The PDK used here is ASAP7 with modified .lib files: the timing, capacitance and power values were changed, while the .lef, .gds and wire RC files are unchanged. All results below are for the modified .lib, and differ from what the original PDK gives.

File: config.mk
export PLATFORM = asap7
export DESIGN_NAME = phase_sequencer
export DESIGN_NICKNAME = d
export VERILOG_FILES = /design/src/rtl/phase_sequencer.sv
export SDC_FILE = /design/constraint.sdc
export NUM_CORES = 1
export LEC_CHECK = 0
export BC_NLDM_LIB_FILES = /design/modified/asap7sc7p5t_AO_RVT_FF_nldm_211120.lib /design/modified/asap7sc7p5t_INVBUF_RVT_FF_nldm_220122.lib /design/modified/asap7sc7p5t_OA_RVT_FF_nldm_211120.lib /design/modified/asap7sc7p5t_SIMPLE_RVT_FF_nldm_211120.lib /design/modified/asap7sc7p5t_SEQ_RVT_FF_nldm_220123.lib
export BUFFER_PORTS_ARGS = -buffer_cell BUFx2_ASAP7_75t_R
export CAP_MARGIN = 20
export CORE_MARGIN = 0.5
export CORE_UTILIZATION = 45
export CORNER = BC
export DETAILED_ROUTE_END_ITERATION = 10
export MAX_ROUTING_LAYER = M5
export PLACE_DENSITY = 0.75
export SLEW_MARGIN = 20
export SYNTH_ARGS = -nofsm -noshare
export SYNTH_HDL_FRONTEND = slang
export SYNTH_SLANG_ARGS = --single-unit
File: constraint.sdc
# times in ps, capacitances in fF
create_clock -name clk -period 160 [get_ports clk]
set_input_delay 16 -clock clk [delete_from_list [all_inputs] [get_ports clk]]
set_output_delay 16 -clock clk [all_outputs]
set_load 1 [all_outputs]
File: src/rtl/phase_sequencer.sv
// Programmable-period phase sequencer: a prescaler divides the clock by div+1 and
// steps a PW-bit phase ring up or down, with hold on en and synchronous preload.
module phase_sequencer #(
    parameter int unsigned PW = 2,
    parameter int unsigned CW = 6
) (
    input  logic          clk,
    input  logic          rst,
    input  logic          en,
    input  logic          dir,
    input  logic [CW-1:0] div,
    input  logic          load,
    input  logic [PW-1:0] load_phase,
    output logic [CW-1:0] cnt,
    output logic          tick,
    output logic [PW-1:0] phase,
    output logic          wrap
);

    localparam logic [PW-1:0] PHASE_LAST = '1;

    logic [CW-1:0] cnt_nxt;
    logic [PW-1:0] phase_nxt;
    logic          at_last;

    // State registers: prescaler count and phase ring
    always_ff @(posedge clk or negedge rst) begin
        if (!rst) begin
            cnt   <= '0;
            phase <= '0;
        end else begin
            cnt   <= cnt_nxt;
            phase <= phase_nxt;
        end
    end

    // Next-state and combinational strobes; >= lets a lowered div restart at once
    always_comb begin
        cnt_nxt   = cnt;
        phase_nxt = phase;
        tick      = rst & en & ~load & (cnt >= div);
        at_last   = dir ? (phase == '0) : (phase == PHASE_LAST);
        wrap      = tick & at_last;

        if (load) begin
            phase_nxt = load_phase;
            cnt_nxt   = '0;
        end else if (en) begin
            if (tick) begin
                cnt_nxt   = '0;
                phase_nxt = dir ? (phase - PW'(1)) : (phase + PW'(1));
            end else begin
                cnt_nxt = cnt + CW'(1);
            end
        end
    end

endmodule
File: asap7_excerpts/config.mk
# Some lines of asap7/config.mk
# The design's config.mk overrides what is set with ?=.
export DONT_USE_CELLS          = *x1p*_ASAP7* *xp*_ASAP7*
export DONT_USE_CELLS          += SDF* ICG*
export PLACE_DENSITY ?= 0.60
export MIN_ROUTING_LAYER       ?= M2
export MIN_CLK_ROUTING_LAYER   ?= M4
export MAX_ROUTING_LAYER       ?= M7
File: asap7_excerpts/tech.lef
# Some lines of asap7/lef/asap7_tech_1x_201209.lef
LAYER M1
  TYPE ROUTING ;
  DIRECTION VERTICAL ;
  PITCH 0.036 ;
  WIDTH 0.018 ;
END M1
LAYER M2
  TYPE ROUTING ;
  DIRECTION HORIZONTAL ;
  WIDTH 0.018 ;
  PITCH 0.045 0.036 ;
END M2
LAYER M3
  TYPE ROUTING ;
  DIRECTION VERTICAL ;
  PITCH 0.036 ;
  WIDTH 0.018 ;
END M3
LAYER M4
  TYPE ROUTING ;
  DIRECTION HORIZONTAL ;
  PITCH 0.048 ;
  WIDTH 0.024 ;
END M4
LAYER M5
  TYPE ROUTING ;
  DIRECTION VERTICAL ;
  PITCH 0.048 ;
  WIDTH 0.024 ;
END M5
LAYER M6
  TYPE ROUTING ;
  DIRECTION HORIZONTAL ;
  PITCH 0.064 ;
  WIDTH 0.032 ;
END M6
LAYER M7
  TYPE ROUTING ;
  DIRECTION VERTICAL ;
  PITCH 0.064 ;
  WIDTH 0.032 ;
  TYPE ROUTING ;
  DIRECTION VERTICAL ;
END M7
# Some lines of asap7/lef/asap7sc7p5t_28_R_1x_220121a.lef
SITE asap7sc7p5t
  CLASS CORE ;
  SIZE 0.054 BY 0.270 ;
END asap7sc7p5t
File: asap7_excerpts/setRC.tcl
# Some lines of asap7/setRC.tcl
# kohm/um and fF/um, for estimates until the routed wires are extracted.
set_layer_rc -layer M2 -resistance 4.62311E-02 -capacitance 1.84542E-01
set_layer_rc -layer M3 -resistance 3.63251E-02 -capacitance 1.53955E-01
set_layer_rc -layer M4 -resistance 2.03083E-02 -capacitance 1.89434E-01
set_layer_rc -layer M5 -resistance 1.93005E-02 -capacitance 1.71593E-01
set_layer_rc -layer M6 -resistance 1.18619E-02 -capacitance 1.76146E-01
set_layer_rc -layer M7 -resistance 1.25311E-02 -capacitance 1.47030E-01
set_wire_rc -signal -resistance 3.23151E-02 -capacitance 1.73323E-01
set_wire_rc -clock -resistance 5.13971E-02 -capacitance 1.44549E-01
File: asap7_excerpts/modified/cells.lib
/* modified .lib: these are not the original PDK's values */
/* An excerpt, not the whole library; the values are the modified ones that the flow read. It holds,
   for a selection of cell families, the type with the most total area after synthesis of run 1.
   Some cells of the worst setup path after synthesis of run 1 are included. Some of that path's
   arcs have their delay table, with only the index points near the path's slews and loads. Of an
   arc's conditions, only those that set its delay on the path are kept. Further tables are
   examples, with their first few index points only. Units and nominal conditions, the same in each
   file, are given once. Everything else is left out. */
/* /design/modified/asap7sc7p5t_AO_RVT_FF_nldm_211120.lib (modified) */
library (asap7sc7p5t_AO_RVT_FF_nldm_211120) {
  delay_model : table_lookup;
  capacitive_load_unit (1,ff);
  leakage_power_unit : "1pW";
  time_unit : "1ps";
  voltage_unit : "1V";
  input_threshold_pct_fall : 50;
  input_threshold_pct_rise : 50;
  nom_voltage : 0.77;
  output_threshold_pct_fall : 50;
  output_threshold_pct_rise : 50;
  slew_lower_threshold_pct_fall : 10;
  slew_lower_threshold_pct_rise : 10;
  slew_upper_threshold_pct_fall : 90;
  slew_upper_threshold_pct_rise : 90;
  lu_table_template (delay_template_7x7_x1) {
    variable_1 : input_net_transition;
    variable_2 : total_output_net_capacitance;
  }
  cell (AO21x1_ASAP7_75t_R) {
    area : 0.08748;
    leakage_power () {
      value : 54.13;
    }
    pin (Y) {
      direction : output;
      function : "(A1 * A2) + (B)";
      max_capacitance : 46.08;
      timing () {
        related_pin : "A1";
        timing_sense : positive_unate;
        timing_type : combinational;
        cell_rise (delay_template_7x7_x1) {
          index_1 ("5, 10, 20");
          index_2 ("0.72, 1.44, 2.88");
          values ( \
            "12.1824, 14.4298, 18.4553", \
            "13.0499, 15.3009, 19.321", \
            "14.4861, 16.7783, 20.8412" \
          );
        }
      }
    }
    pin (A1) {
      direction : input;
      capacitance : 0.905212;
      rise_capacitance : 0.905212;
      fall_capacitance : 0.892932;
    }
    pin (A2) {
      direction : input;
      capacitance : 0.925893;
      rise_capacitance : 0.925893;
      fall_capacitance : 0.925641;
    }
    pin (B) {
      direction : input;
      capacitance : 0.926316;
      rise_capacitance : 0.915154;
      fall_capacitance : 0.926316;
    }
  }
}
/* /design/modified/asap7sc7p5t_INVBUF_RVT_FF_nldm_220122.lib (modified) */
library (asap7sc7p5t_INVBUF_RVT_FF_nldm_211120) {
  lu_table_template (delay_template_7x7_x1) {
    variable_1 : input_net_transition;
    variable_2 : total_output_net_capacitance;
  }
  power_lut_template (power_template_7x7_x1) {
    variable_1 : input_transition_time;
    variable_2 : total_output_net_capacitance;
  }
  cell (BUFx2_ASAP7_75t_R) {
    area : 0.0729;
    leakage_power () {
      value : 60.885;
    }
    pin (Y) {
      direction : output;
      function : "A";
      max_capacitance : 92.16;
      timing () {
        related_pin : "A";
        timing_sense : positive_unate;
        timing_type : combinational;
        cell_rise (delay_template_7x7_x1) {
          index_1 ("5, 10, 20");
          index_2 ("1.44, 2.88, 5.76");
          values ( \
            "12.063, 14.2371, 18.0921", \
            "13.5125, 15.681, 19.5384", \
            "16.0812, 18.2362, 22.0838" \
          );
        }
      }
    }
    pin (A) {
      direction : input;
      capacitance : 0.594353;
      rise_capacitance : 0.594353;
      fall_capacitance : 0.594007;
    }
  }
  cell (INVx1_ASAP7_75t_R) {
    area : 0.04374;
    leakage_power () {
      value : 28.0499;
    }
    pin (Y) {
      direction : output;
      function : "!A";
      max_capacitance : 46.08;
      timing () {
        related_pin : "A";
        timing_sense : negative_unate;
        timing_type : combinational;
        cell_rise (delay_template_7x7_x1) {
          index_1 ("5, 10");
          index_2 ("0.72, 1.44, 2.88");
          values ( \
            "5.35398, 7.38976, 11.3761", \
            "6.87759, 9.12331, 13.0917" \
          );
        }
      }
      internal_power () {
        related_pin : "A";
        rise_power (power_template_7x7_x1) {
          index_1 ("5, 10");
          index_2 ("0.72, 1.44, 2.88");
          values ( \
            "0.106158, 0.109332, 0.111938", \
            "0.102211, 0.104122, 0.106056" \
          );
        }
      }
    }
    pin (A) {
      direction : input;
      capacitance : 0.793111;
      rise_capacitance : 0.793066;
      fall_capacitance : 0.793111;
    }
  }
}
/* /design/modified/asap7sc7p5t_OA_RVT_FF_nldm_211120.lib (modified) */
library (asap7sc7p5t_OA_RVT_FF_nldm_211120) {
  lu_table_template (delay_template_7x7_x1) {
    variable_1 : input_net_transition;
    variable_2 : total_output_net_capacitance;
  }
  cell (OA211x2_ASAP7_75t_R) {
    area : 0.11664;
    leakage_power () {
      value : 56.0337;
    }
    pin (Y) {
      direction : output;
      function : "(A1 * B * C) + (A2 * B * C)";
      max_capacitance : 92.16;
    }
    pin (A1) {
      direction : input;
      capacitance : 0.600694;
      rise_capacitance : 0.595669;
      fall_capacitance : 0.600694;
    }
    pin (A2) {
      direction : input;
      capacitance : 0.633165;
      rise_capacitance : 0.632774;
      fall_capacitance : 0.633165;
    }
    pin (B) {
      direction : input;
      capacitance : 0.485089;
      rise_capacitance : 0.485089;
      fall_capacitance : 0.477623;
    }
    pin (C) {
      direction : input;
      capacitance : 0.49646;
      rise_capacitance : 0.49646;
      fall_capacitance : 0.487448;
    }
  }
  cell (OA33x2_ASAP7_75t_R) {
    area : 0.1458;
    pin (Y) {
      direction : output;
      function : "(A1 * B1) + (A1 * B2) + (A1 * B3) + (A2 * B1) + (A2 * B2) + (A2 * B3) + (A3 * B1) + (A3 * B2) + (A3 * B3)";
      max_capacitance : 92.16;
      timing () {
        related_pin : "B2";
        timing_sense : positive_unate;
        timing_type : combinational;
        when : "(A1 * !A2 * !A3 * !B1 * !B3)";
        cell_fall (delay_template_7x7_x1) {
          index_1 ("5, 10");
          index_2 ("1.44, 2.88");
          values ( \
            "25.4652, 28.7345", \
            "26.4596, 29.7295" \
          );
        }
      }
    }
    pin (A1) {
      direction : input;
      capacitance : 0.642169;
      rise_capacitance : 0.641163;
      fall_capacitance : 0.642169;
    }
    pin (A2) {
      direction : input;
      capacitance : 0.609842;
      rise_capacitance : 0.608438;
      fall_capacitance : 0.609842;
    }
    pin (A3) {
      direction : input;
      capacitance : 0.681032;
      rise_capacitance : 0.681032;
      fall_capacitance : 0.673058;
    }
    pin (B1) {
      direction : input;
      capacitance : 0.680249;
      rise_capacitance : 0.671854;
      fall_capacitance : 0.680249;
    }
    pin (B2) {
      direction : input;
      capacitance : 0.658687;
      rise_capacitance : 0.650224;
      fall_capacitance : 0.658687;
    }
    pin (B3) {
      direction : input;
      capacitance : 0.720261;
      rise_capacitance : 0.720261;
      fall_capacitance : 0.719915;
    }
  }
}
/* /design/modified/asap7sc7p5t_SIMPLE_RVT_FF_nldm_211120.lib (modified) */
library (asap7sc7p5t_SIMPLE_RVT_FF_nldm_250407) {
  lu_table_template (delay_template_7x7) {
    variable_1 : input_net_transition;
    variable_2 : total_output_net_capacitance;
  }
  power_lut_template (power_template_7x7) {
    variable_1 : input_transition_time;
    variable_2 : total_output_net_capacitance;
  }
  cell (AND2x2_ASAP7_75t_R) {
    area : 0.08748;
    cell_leakage_power : 54.8337;
    leakage_power () {
      value : 54.8337;
    }
    pin (Y) {
      direction : output;
      function : "(A * B)";
      max_capacitance : 92.16;
      timing () {
        related_pin : "A";
        timing_sense : positive_unate;
        timing_type : combinational;
        cell_fall (delay_template_7x7) {
          index_1 ("10, 20, 40");
          index_2 ("1.44, 2.88");
          values ( \
            "15.6653, 17.8088", \
            "18.8249, 20.9694", \
            "23.8275, 26.0667" \
          );
        }
      }
    }
    pin (A) {
      direction : input;
      capacitance : 0.774772;
      rise_capacitance : 0.774772;
      fall_capacitance : 0.759303;
    }
    pin (B) {
      direction : input;
      capacitance : 0.790505;
      rise_capacitance : 0.78931;
      fall_capacitance : 0.790505;
    }
  }
  cell (MAJx2_ASAP7_75t_R) {
    area : 0.13122;
    cell_leakage_power : 66.1915;
    leakage_power () {
      value : 66.1915;
    }
    pin (Y) {
      direction : output;
      function : "(A * B) + (A * C) + (B * C)";
      max_capacitance : 92.16;
      timing () {
        related_pin : "A";
        timing_sense : positive_unate;
        timing_type : combinational;
        cell_rise (delay_template_7x7) {
          index_1 ("5, 10, 20");
          index_2 ("1.44, 2.88");
          values ( \
            "10.8848, 12.5688", \
            "11.8308, 13.5122", \
            "13.7021, 15.3785" \
          );
        }
      }
    }
    pin (A) {
      direction : input;
      capacitance : 0.996734;
      rise_capacitance : 0.996734;
      fall_capacitance : 0.996272;
    }
    pin (B) {
      direction : input;
      capacitance : 1.88856;
      rise_capacitance : 1.87187;
      fall_capacitance : 1.88856;
    }
    pin (C) {
      direction : input;
      capacitance : 1.62636;
      rise_capacitance : 1.62251;
      fall_capacitance : 1.62636;
    }
  }
  cell (NAND2x1_ASAP7_75t_R) {
    area : 0.08748;
    cell_leakage_power : 62.0694;
    leakage_power () {
      value : 62.0694;
    }
    pin (Y) {
      direction : output;
      function : "(!A) + (!B)";
      max_capacitance : 46.08;
      timing () {
        related_pin : "A";
        timing_sense : negative_unate;
        timing_type : combinational;
        cell_rise (delay_template_7x7) {
          index_1 ("5, 10");
          index_2 ("0.72, 1.44, 2.88");
          values ( \
            "6.1264, 7.70819, 10.7829", \
            "7.42124, 9.01248, 12.1082" \
          );
        }
      }
    }
    pin (A) {
      direction : input;
      capacitance : 1.32715;
      rise_capacitance : 1.32715;
      fall_capacitance : 1.28573;
    }
    pin (B) {
      direction : input;
      capacitance : 1.32908;
      rise_capacitance : 1.3271;
      fall_capacitance : 1.32908;
    }
  }
  cell (NOR2x1_ASAP7_75t_R) {
    area : 0.08748;
    cell_leakage_power : 24.3126;
    leakage_power () {
      value : 24.3126;
    }
    pin (Y) {
      direction : output;
      function : "(!A * !B)";
      max_capacitance : 46.08;
      timing () {
        related_pin : "A";
        timing_sense : negative_unate;
        timing_type : combinational;
        cell_rise (delay_template_7x7) {
          index_1 ("5, 10, 20");
          index_2 ("0.72, 1.44");
          values ( \
            "4.87375, 6.23068", \
            "5.74918, 7.14942", \
            "6.87701, 8.54648" \
          );
        }
      }
    }
    pin (A) {
      direction : input;
      capacitance : 1.08944;
      rise_capacitance : 1.05275;
      fall_capacitance : 1.08944;
    }
    pin (B) {
      direction : input;
      capacitance : 1.10419;
      rise_capacitance : 1.10419;
      fall_capacitance : 1.10223;
    }
  }
  cell (OR3x1_ASAP7_75t_R) {
    area : 0.08748;
    cell_leakage_power : 69.8944;
    leakage_power () {
      value : 69.8944;
    }
    pin (Y) {
      direction : output;
      function : "(A) + (B) + (C)";
      max_capacitance : 46.08;
      timing () {
        related_pin : "A";
        timing_sense : positive_unate;
        timing_type : combinational;
        cell_rise (delay_template_7x7) {
          index_1 ("5, 10");
          index_2 ("0.72, 1.44");
          values ( \
            "10.5847, 12.7901", \
            "12.0757, 14.2839" \
          );
        }
      }
    }
    pin (A) {
      direction : input;
      capacitance : 0.823656;
      rise_capacitance : 0.823656;
      fall_capacitance : 0.822108;
    }
    pin (B) {
      direction : input;
      capacitance : 0.772616;
      rise_capacitance : 0.75784;
      fall_capacitance : 0.772616;
    }
    pin (C) {
      direction : input;
      capacitance : 0.814298;
      rise_capacitance : 0.797785;
      fall_capacitance : 0.814298;
    }
  }
  cell (TIEHIx1_ASAP7_75t_R) {
    area : 0.04374;
    cell_leakage_power : 0.423775;
    leakage_power () {
      value : 0.423775;
    }
    pin (H) {
      direction : output;
      function : "1";
    }
  }
  cell (XNOR2x2_ASAP7_75t_R) {
    area : 0.16038;
    cell_leakage_power : 101.881;
    leakage_power () {
      value : 101.881;
    }
    pin (Y) {
      direction : output;
      function : "(A * B) + (!A * !B)";
      max_capacitance : 92.16;
      internal_power () {
        related_pin : "B";
        rise_power (power_template_7x7) {
          index_1 ("5, 10, 20");
          index_2 ("1.44, 2.88, 5.76");
          values ( \
            "0.999383, 1.01515, 1.02854", \
            "0.989836, 1.00466, 1.01887", \
            "0.984048, 0.999172, 1.01351" \
          );
        }
      }
    }
    pin (A) {
      direction : input;
      capacitance : 1.56925;
      rise_capacitance : 1.55995;
      fall_capacitance : 1.56925;
    }
    pin (B) {
      direction : input;
      capacitance : 1.47079;
      rise_capacitance : 1.47079;
      fall_capacitance : 1.33141;
    }
  }
  cell (XOR2x2_ASAP7_75t_R) {
    area : 0.16038;
    pin (Y) {
      direction : output;
      function : "(A * !B) + (!A * B)";
      max_capacitance : 92.16;
      timing () {
        related_pin : "A";
        timing_sense : positive_unate;
        timing_type : combinational;
        when : "!B";
        cell_fall (delay_template_7x7) {
          index_1 ("20, 40");
          index_2 ("1.44, 2.88, 5.76");
          values ( \
            "23.4707, 26.0325, 30.2648", \
            "28.8609, 31.5017, 35.8033" \
          );
        }
      }
    }
    pin (A) {
      direction : input;
      capacitance : 1.44395;
      rise_capacitance : 1.33214;
      fall_capacitance : 1.44395;
    }
    pin (B) {
      direction : input;
      capacitance : 1.56852;
      rise_capacitance : 1.56852;
      fall_capacitance : 1.55904;
    }
  }
}
/* /design/modified/asap7sc7p5t_SEQ_RVT_FF_nldm_220123.lib (modified) */
library (asap7sc7p5t_SEQ_RVT_FF_nldm_220123) {
  lu_table_template (delay_template_7x7) {
    variable_1 : input_net_transition;
    variable_2 : total_output_net_capacitance;
  }
  power_lut_template (passive_power_template_7x1) {
    variable_1 : input_transition_time;
  }
  cell (DFFASRHQNx1_ASAP7_75t_R) {
    area : 0.37908;
    leakage_power () {
      value : 116.309;
    }
    pin (QN) {
      direction : output;
      function : "IQN";
      max_capacitance : 46.08;
      timing () {
        related_pin : "CLK";
        timing_sense : non_unate;
        timing_type : rising_edge;
        cell_fall (delay_template_7x7) {
          index_1 ("5, 10");
          index_2 ("1.44, 2.88, 5.76");
          values ( \
            "36.3966, 42.0809, 50.7509", \
            "37.7801, 43.465, 52.1324" \
          );
        }
      }
    }
    pin (CLK) {
      direction : input;
      capacitance : 0.593719;
      rise_capacitance : 0.593719;
      fall_capacitance : 0.59349;
      internal_power () {
        when : "(!D * !RESETN * !SETN * !QN)";
        rise_power (passive_power_template_7x1) {
          index_1 ("5, 10");
          values ( \
            "0.297705, 0.293397" \
          );
        }
      }
    }
    pin (D) {
      direction : input;
      capacitance : 0.735646;
      rise_capacitance : 0.735646;
      fall_capacitance : 0.732203;
    }
    pin (RESETN) {
      direction : input;
      capacitance : 0.947433;
      rise_capacitance : 0.947433;
      fall_capacitance : 0.944358;
    }
    pin (SETN) {
      direction : input;
      capacitance : 1.37406;
      rise_capacitance : 1.37129;
      fall_capacitance : 1.37406;
    }
    ff (IQN,IQNN) {
      clear : "!SETN";
      clocked_on : "CLK";
      next_state : "!D";
      preset : "!RESETN";
    }
  }
}
The following results are with the modified .lib, not the original.
# Cells and area after synthesis of run 1, for the excerpt's cell types
[synth_cell_usage]
columns = ["cell", "n", "area_um2"]
rows = [
  ["DFFASRHQNx1", 8, 3.033],
  ["XNOR2x2", 4, 0.642],
  ["INVx1", 13, 0.569],
  ["OR3x1", 6, 0.525],
  ["AND2x2", 5, 0.437],
  ["NAND2x1", 4, 0.350],
  ["OA211x2", 3, 0.350],
  ["AO21x1", 3, 0.262],
  ["NOR2x1", 3, 0.262],
  ["XOR2x2", 1, 0.160],
  ["OA33x2", 1, 0.146],
  ["MAJx2", 1, 0.131],
  ["BUFx2", 1, 0.073],
  ["TIEHIx1", 1, 0.044],
  ["other types (13)", 18, 2.245],
  ["all cells", 72, 9.229],
]

# Cell delays on the worst setup path before layout of run 1
# No wires, ideal clock.
[synth_launch]
path_type = "register to register"
launch_clk_at_ps = 0.0
[synth_arcs]
columns = ["cell", "arc", "edges", "input_transition_ps", "fanout", "output_load_fF", "arc_delay_ps", "out_arrival_ps"]
rows = [
  ["DFFASRHQNx1", "CLK -> QN", "rise -> fall", 0.0, 4, 4.42, 45.3, 45.3],
  ["XOR2x2", "A -> Y", "fall -> fall", 30.7, 1, 0.49, 24.6, 70.0],
  ["OA211x2", "C -> Y", "fall -> fall", 6.7, 3, 3.46, 31.2, 101.1],
  ["AND2x2", "A -> Y", "fall -> fall", 16.1, 1, 0.66, 16.4, 117.6],
  ["OA33x2", "B2 -> Y", "fall -> fall", 5.3, 1, 0.48, 23.3, 140.9],
  ["OA211x2", "B -> Y", "fall -> fall", 9.3, 1, 0.73, 25.3, 166.2],
]
[synth_capture]
arrival_time_ps = 166.2
required_time_ps = 154.6
setup_slack_ps = -11.6

The following results are with the modified .lib, not the original.
==> results of run 1 <==
[routing by layer]
| layer | share of wire (%) | GRT usage, % |
|---|---|---|
| M6 | 0 | - |
| M3 | 51 | 17.5 |
| M5 | 4.9 | 3.04 |
| M7 | 0 | - |
| M4 | 7.0 | 2.50 |
| M2 | 36 | 18.1 |
[cells by family (layout without fill, tap and decap cells)]
logic type                 after synthesis  after routing  share of synthesized area, %
AOI/OAI and AO/OA                       15             15                          20.5
DFF                                      8              8                          32.9
buffers and inverters                   15             55                          7.90
and+or+nand+nor                         26             26                          26.2
xor gates and xnor gates                 6              6                          10.6
other                                    1              8                         0.474
adders and majority gates                1              1                          1.42
[worst max-delay path, stage by stage, from the launching register on]
cell	delay, ps
DFFASRHQNx1	45
XOR2x1	21
OA211x2	30
AO21x1	18
AND2x2	17
OA21x2	13
BUFx3	11
[path summary, 6_finish.rpt]
| path | from | end | slack, ps | depth (start not counted) |
|---|---|---|---|---|
| setup / recovery | cnt[5] | wrap | -38 | 6 |
| hold / removal | rst | phase[0] | 9 | 3 |
| setup reg to reg | cnt[5] | cnt[1] | -20 | 6 |
| hold reg to reg | cnt[3] | cnt[3] | 59 | 3 |
| max in group asynchronous | rst | cnt[4] | 137 | 3 |
| min in group clk | load_phase[1] | phase[1] | 10 | 2 |
[placed cells by master, fill, tap and decap left out, types with 4 or more instances in the layout]
cell type and n:
OR3x1 6, BUFx2 26, TIEHIx1 8, INVx1 13, DFFASRHQNx1 8, NAND2x1 4
AND2x2 5, XNOR2x2 4, BUFx3 15, AND3x1 4
[where the power goes]
part / total (uW) / switching, uW / internal [uW]
Clock: 50.2 / 29.5 / 20.7
Combinational: 64.7 / 34.8 / 30.0
Sequential: 52.9 / 5.16 / 47.8
Total: 168 / 69.4 / 98.5
[stage by stage]
stage / power (uW) / hold slack (ps) / area [sq um] / util, %
floorplan: 93.2 / 0.787 / 9.54 / -
global placement: 116 / 19.8 / 13.0 / 67.4
detailed placement: 117 / 19.5 / 13.0 / 67.4
CTS: 168 / 8.96 / 13.6 / 70.3
global route: 174 / 8.40 / 13.6 / 70.3
finish: 168 / 9.02 / 13.6 / 70.3
[sequential cells by signal, summed over array words and instances, names as in the netlist]
| signal | flops |
|---|---|
| cnt | 6 |
| phase | 2 |
[cell type report]
class                      count  area [sq um]  share of cell area [%]
clock buffer                   3         0.219                    1.61
multi-input combinational     48          5.42                    39.9
inverter                      14         0.656                    4.82
timing repair buffer          38          2.99                    22.0
sequential                     8          3.03                    22.3
tie                            8         0.350                    2.57
tap                           32         0.933                    6.86
[timing repair]
action | in CTS | in global routing
setup buffers | 2 | 0
setup endpoints to repair | 10 | 10
pin swaps | 7 | 1
hold endpoints to repair | 3 | 0
gates resized for setup | 1 | 0
hold buffers | 2 | 0
==> results.toml, run 1 <==
[run_status]
outcome = "finished with violations"
violations = "setup timing"

[floorplan]
start_util_pct = 47.7
die_area_sq_um = 30.6
core-area_sq_um = 19.4
rows = 16
die_y_um = 5.53
pin_count = 23
die-width_um = 5.53

[placement]
port_buffers = 22
dp_hpwl_um = 155
placedCellCount = 144
dpl_worst_slack_ps = -13.9
gp_congestion = 0.540

[global_routing]
grt_max_degree = 7
grt_pass1_wl_um = 315
first_global_vias = 806
grt_use_total_pct = 11.0
globalRouteOverflowTotal = 0

[route]
wl_m4_um = 13
wl_m2_um = 66
drcViolationCount = 0
firstDrtPassIters = 2
vias_per_cell = 5.44
post_drt_wl_per_cell_um = 1.23
wl_um = 185
vias = 822
drt_iter0_markers = 2
postRouteAntennaNets = 0
wl_m3_um = 95

[power]
ir_drop_mv = 3.88
cellPowerDensity_nw_per_um2 = 12300
leakagePower_uw = 0.00571

[finish]
layout-drive-gt1-share_pct = 53.8
fin_nets = 134
n_fill_cell = 119
layout.cells.non_filler = 151
n_antenna_cell = 0
area_delta_synth_final_pct = 47.4

[clock_network]
cts.sinks = 8
clock_path_buffers = 2
cts_tree = "done"
htreeDepth = 1
clkTransAtPathRegs_ps = 13
cts_buffers = 3
cts_root_buf = "BUFx2"
clk_latency_ps = 27

[sta]
worst_pin_slew_ps = 38.8
worst_slack_ps = -38.2
max_freq_ghz = 5.04
period_minus_slack_ps = 198
fin_crit_sh_pct = 124
tns_ps = -185
rsz0062_at_grt = "true"
slew_headroom_pct = 87.9
final-max-slew-violation-count = 0
finalHoldViolations = 0
finalSetupViolCount = 10
fin_skew_ps = 1.59

[yosys]
netlist.area_leader.share_pct = 32.9
postSynthCellCount = 72
avgSynthCellArea_sq_um = 0.128
seq_area_frac_synth_pct = 32.9
ys_types = 27
synth_commonest_cells = "13 x INVx1, 8 x DFFASRHQNx1, 6 x OR3x1"
synth-main-ff-cell = "DFFASRHQNx1"
ys_seq_elements = 8
synthArstFlopShare_pct = 100
yosysMostFrequentCell = "INVx1"
synth_top_area_cell = "DFFASRHQNx1"
synth_area_sq_um = 9.23
synth.area.top_cells = "DFFASRHQNx1 33%, XNOR2x2 7.0%, INVx1 6.2%, OR3x1 5.7%, AND2x2 4.7%"
ys_warn_count = 1

[critical_path]
cp_data_required_time_ps = 144
crit_fanout = 3
worst_ep_arrival_time_ps = 182
start_kind = "flip-flop"
critPathKind = "reg2out"
cp-end-kind = "primary output"

[run]
maxCapViolations = 0

[worst_hold_path]
min_path_type = "in2async"
Note: power is estimated with default switching activity, not from simulation.
==> run 2, diff against run 1 <==
- BUFFER_PORTS_ARGS: -buffer_cell BUFx2_ASAP7_75t_R -> unset
- CORE_UTILIZATION: 45 -> 49
- DONT_BUFFER_PORTS: unset -> 1
- GPL_ROUTABILITY_DRIVEN: unset -> 0
- PLACE_DENSITY: 0.75 -> 0.69
The following results are with the modified .lib, not the original.
==> run 2 against run 1 <==
Compared with the run above:
- critical endpoint unchanged
- clock power is 2% higher
- highest routed layer unchanged
- die area decreased by 6.7%
- the run still ends with setup timing unresolved
- clock skew rose by 0.44 ps
==> results.toml, run 2 (synthesis results as in run 1) <==
[finish]
layout_commonest_cell = "BUFx3"
largest_reg_flops = 6
layout-drive-gt1-share_pct = 47.6
fin_nets = 120
n_antenna_cell = 0
final_cell_mix = "16 x BUFx3, 13 x INVx1, 11 x BUFx2"
n_fill_cell = 105
final_util_pct = 72.6
reg.largest.list = "cnt: 6 flops, phase: 2 flops"
layout.cells.non_filler = 135
regMostFlops = "cnt"
area_delta_synth_final_pct = 35.9

[floorplan]
die_y_um = 5.34
start_util_pct = 53.4
core-area_sq_um = 17.3
rows = 15
die-width_um = 5.34
die_area_sq_um = 28.5
pin_count = 23

[placement]
port_buffers = 0
dp_hpwl_um = 140
placedCellCount = 120

[clock_network]
clock_path_buffers = 2
cts.sinks = 8
clk_latency_ps = 27
cts_root_buf = "BUFx2"
cts_tree = "done"
clkTransAtPathRegs_ps = 13
cts_resized = 0
cts_buffers = 3
htreeDepth = 1

[sta]
final-max-slew-violation-count = 0
rsz0062_at_grt = "true"
finalSetupViolCount = 10
slew_headroom_pct = 90.4
tns_ps = -147
worst_slack_ps = -27.2
finalHoldViolations = 0
fin_crit_sh_pct = 117
worst_pin_slew_ps = 30.6
max_freq_ghz = 5.34
fin_skew_ps = 2.04
period_minus_slack_ps = 187
whs_ps = 3.67

[route]
vias_per_cell = 5.62
post_drt_wl_per_cell_um = 1.33
vias = 759
drt_iter0_markers = 3
wl_um = 180
drcViolationCount = 0
postRouteAntennaNets = 0
firstDrtPassIters = 3

[global_routing]
grt_use_total_pct = 11.0
grt_pass1_wl_um = 295
grt_max_degree = 7
first_global_vias = 737
globalRouteOverflowTotal = 0

[critical_path]
ff2ff_path_depth = 6
worst_ep_arrival_time_ps = 171
cp-end-kind = "primary output"
crit_fanout = 3
start_kind = "flip-flop"
critPathKind = "reg2out"
worstReg2RegStart = "cnt[5]"
cp_data_required_time_ps = 144
critPathLaunch = "cnt[2]"

[worst_hold_path]
hold_depth = 3
min-delay-start = "en"
min_path_type = "in2reg"

[power]
leakagePower_uw = 0.00521
p_sw_share_pct = 40.4
switching_power_uw = 64.0
ir_drop_mv = 3.18
internal_power_uw = 94.3
power.share.clock_pct = 32.2
p_seq_share_pct = 32.3
p_comb_share_pct = 35.5
total_power_uw = 158
cellPowerDensity_nw_per_um2 = 12600

[run]
maxCapViolations = 0

[run_status]
outcome = "finished with violations"
violations = "setup timing"
run 2: changes by cell type in the layout (fill, tap and decap cells not counted), sizes merged:
cell and change:
BUF -14
run 2: power by group through the flow:
stage	sequential, uW	clock, uW	combinational [uW]
after detailed placement	52.1	0	48.5
after global placement	52.0	0	48.1
after CTS	51.1	50.8	54.9
after floorplan	54.4	0	38.8
after global routing	51.3	54.1	58.4
final	51.1	51.0	56.1
run 2: per-stage QoR:
step / setup WS (ps) / instance area, sq um
2_1_floorplan: -10.7 / 9.54
3_3_place_gp: -6.12 / 11.4
3_5_place_dp: -6.16 / 11.4
4_1_cts: -29.1 / 12.5
5_1_grt: -32.2 / 12.5
6_report: -27.2 / 12.5
run 2: worst paths after layout:
| check | endpoint | slack [ps] |
|---|---|---|
| hold reg to reg | cnt[3] | 63 |
| max in group asynchronous | phase[0] | 122 |
| setup reg to reg | cnt[3] | -16 |
| min in group asynchronous | cnt[1] | 7 |
| setup / recovery | wrap | -27 |
| hold / removal | cnt[0] | 4 |
run 2: what timing repair did:
action                                 4_1_cts  5_1_grt
endpoints found under the hold margin       11        0
setup endpoints to repair                    9       10
setup buffers                                3        2
hold buffers                                 8        0
pin swaps                                   10        3
run 2: per-layer routing:
metal / part of all wire (%) / global-route usage [%] / wire (um) / vias to the layer above
M1: - / - / - / 300
M2: 36 / 18.6 / 64 / 402
M3: 46 / 15.8 / 83 / 46
M4: 13 / 3.66 / 23 / 11
M5: 5.0 / 3.79 / 9 / 0
M6: 0 / - / 0 / 0
M7: 0 / - / 0 / -
run 2: layout make-up:
| type | count | area [sq um] | share of cell area [%] |
|---|---|---|---|
| Multi-Input combinational cell | 48 | 5.42 | 43.3 |
| Sequential cell | 8 | 3.03 | 24.2 |
| Timing Repair Buffer | 24 | 1.98 | 15.8 |
| Tap cell | 30 | 0.875 | 6.98 |
| Inverter | 14 | 0.656 | 5.23 |
| Tie cell | 8 | 0.350 | 2.79 |
| Clock buffer | 3 | 0.219 | 1.74 |
run 2: critical path, cell delays in order, from the launching register on:
cell	delay, ps
DFFASRHQNx1	43
BUFx3	18
AO211x2	18
NAND3x1	14
AO21x1	18
AND2x2	17
OA21x2	17
==> run 3, diff against run 2 <==
- SETUP_SLACK_MARGIN: unset -> 10.0
The following results are with the modified .lib, not the original.
==> run 3 against run 2 <==
Compared with the run above:
- the flow still finishes with violations (setup timing)
- final cell count up 0.74%
- clock skew down 0.80 ps
- sequential share of layout area down 0.33 points
- non-clock buffer count up 1
- first-iteration DRC count rose to 6.0 times the previous value
- hold slack worse by 3.3 ps
- critical endpoint unchanged
- largest cell class unchanged
==> results.toml, run 3 (synthesis results as in run 1) <==
[clock_network]
clkTransAtPathRegs_ps = 12
cts.sinks = 8
clk_latency_ps = 27
clock_path_buffers = 2
htreeDepth = 1
cts_root_buf = "BUFx2"
cts_tree = "done"
cts_buffers = 3

[route]
vias = 764
post_drt_wl_per_cell_um = 1.26
vias_per_cell = 5.62
drcViolationCount = 0
postRouteAntennaNets = 0
drt_iter0_markers = 18
firstDrtPassIters = 2
wl_um = 171

[run_status]
violations = "setup timing"
outcome = "finished with violations"

[power]
p_seq_share_pct = 32.5
leakagePower_uw = 0.00551
cellPowerDensity_nw_per_um2 = 12400
power.share.clock_pct = 31.9
switching_power_uw = 62.9
internal_power_uw = 94.4
p_comb_share_pct = 35.6
ir_drop_mv = 2.86
p_sw_share_pct = 40.0

[critical_path]
cp_data_required_time_ps = 144
critPathKind = "reg2out"
cp-end-kind = "primary output"
crit_fanout = 3
worst_ep_arrival_time_ps = 171
start_kind = "flip-flop"

[sta]
fin_crit_sh_pct = 117
worst_slack_ps = -27.2
tns_ps = -163
fin_skew_ps = 1.24
rsz0062_at_grt = "true"
slew_headroom_pct = 90.4
finalSetupViolCount = 10
max_freq_ghz = 5.34
final-max-slew-violation-count = 0
finalHoldViolations = 0
worst_pin_slew_ps = 30.6
period_minus_slack_ps = 187
whs_ps = 0.343

[global_routing]
globalRouteOverflowTotal = 0
first_global_vias = 724
grt_pass1_wl_um = 287
grt_use_total_pct = 10.8
grt_max_degree = 7

[finish]
layout-drive-gt1-share_pct = 49.1
reg.largest.list = "cnt: 6 flops, phase: 2 flops"
regMostFlops = "cnt"
layout_commonest_cell = "BUFx3"
fin_nets = 121
final_util_pct = 73.6
area_delta_synth_final_pct = 37.8
n_antenna_cell = 0
layout.cells.non_filler = 136
stdcell_area_sq_um = 12.7
n_fill_cell = 105
final_cell_mix = "17 x BUFx3, 12 x INVx1, 10 x BUFx2"
largest_reg_flops = 6

[placement]
place_area_sq_um = 11.5
port_buffers = 0
placedCellCount = 121
dp_hpwl_um = 136

[floorplan]
start_util_pct = 53.4
rows = 15
core-area_sq_um = 17.3
die_y_um = 5.34
die-width_um = 5.34
pin_count = 23
die_area_sq_um = 28.5

[worst_hold_path]
min_path_type = "in2reg"

[run]
maxCapViolations = 0
## run 3: cell count changes in the layout (fill, tap and decap cells not counted)
cell	change
BUFx6f	+1
BUFx3	+1
INVx2	+1
INVx1	-1
BUFx2	-1
## run 3: critical path, stage by stage (launching register included)
cell	delay, ps
DFFASRHQNx1	45
XOR2x1	20
OA211x2	29
AO21x1	18
AND2x2	18
OA21x2	13
## run 3: area by class of cell
| cell class | instances | area (sq um) | share of cell area [%] |
|---|---|---|---|
| Clock buffer | 3 | 0.219 | 1.72 |
| Inverter | 14 | 0.671 | 5.28 |
| Multi-Input combinational cell | 48 | 5.42 | 42.7 |
| Sequential cell | 8 | 3.03 | 23.9 |
| Tap cell | 30 | 0.875 | 6.88 |
| Tie cell | 8 | 0.350 | 2.75 |
| Timing Repair Buffer | 25 | 2.14 | 16.9 |
## run 3: worst paths after layout
kind,from,slack [ps],cells past startpoint,end
min in group asynchronous,rst,6,3,cnt[5]
max in group asynchronous,rst,122,4,cnt[1]
worst min register to register,cnt[3],64,3,cnt[3]
worst max-delay path,cnt[5],-27,5,wrap
worst max register to register,cnt[2],-19,7,cnt[5]
worst min-delay path,en,0.3,2,cnt[1]
## run 3: power by group through the flow
stage	clock network (uW)	registers, uW	logic [uW]
CTS	49.4	51.1	54.2
global placement	0	51.9	48.3
detailed placement	0	52.1	48.6
global route	51.4	51.4	58.8
floorplan	0	54.4	38.8
finish	50.1	51.1	56.0
## run 3: layer usage
metal	global-route usage, %	vias to the layer above	part of all wire [%]	wire (um)
M2	19.3	398	39	67
M3	14.0	47	43	74
M7	-	-	0	0
M4	3.36	16	11	19
M5	4.90	0	5.8	10
M6	-	0	0	0
M1	-	303	-	-
## run 3: metrics by stage
stage,power (uW),setup WS [ps]
after floorplan,93.2,-10.7
after global placement,100,-4.64
after detailed placement,101,-5.69
after CTS,155,-31.4
after global routing,162,-32.4
final,157,-27.2
## run 3: repair_timing
item                                    CTS  global route
hold buffers                              7             0
endpoints found under the setup margin   10            10
resized for setup                         1             1
setup buffers                             1             4
pin swaps                                 8             5
endpoints found under the hold margin    10             0
cloned                                    0             0
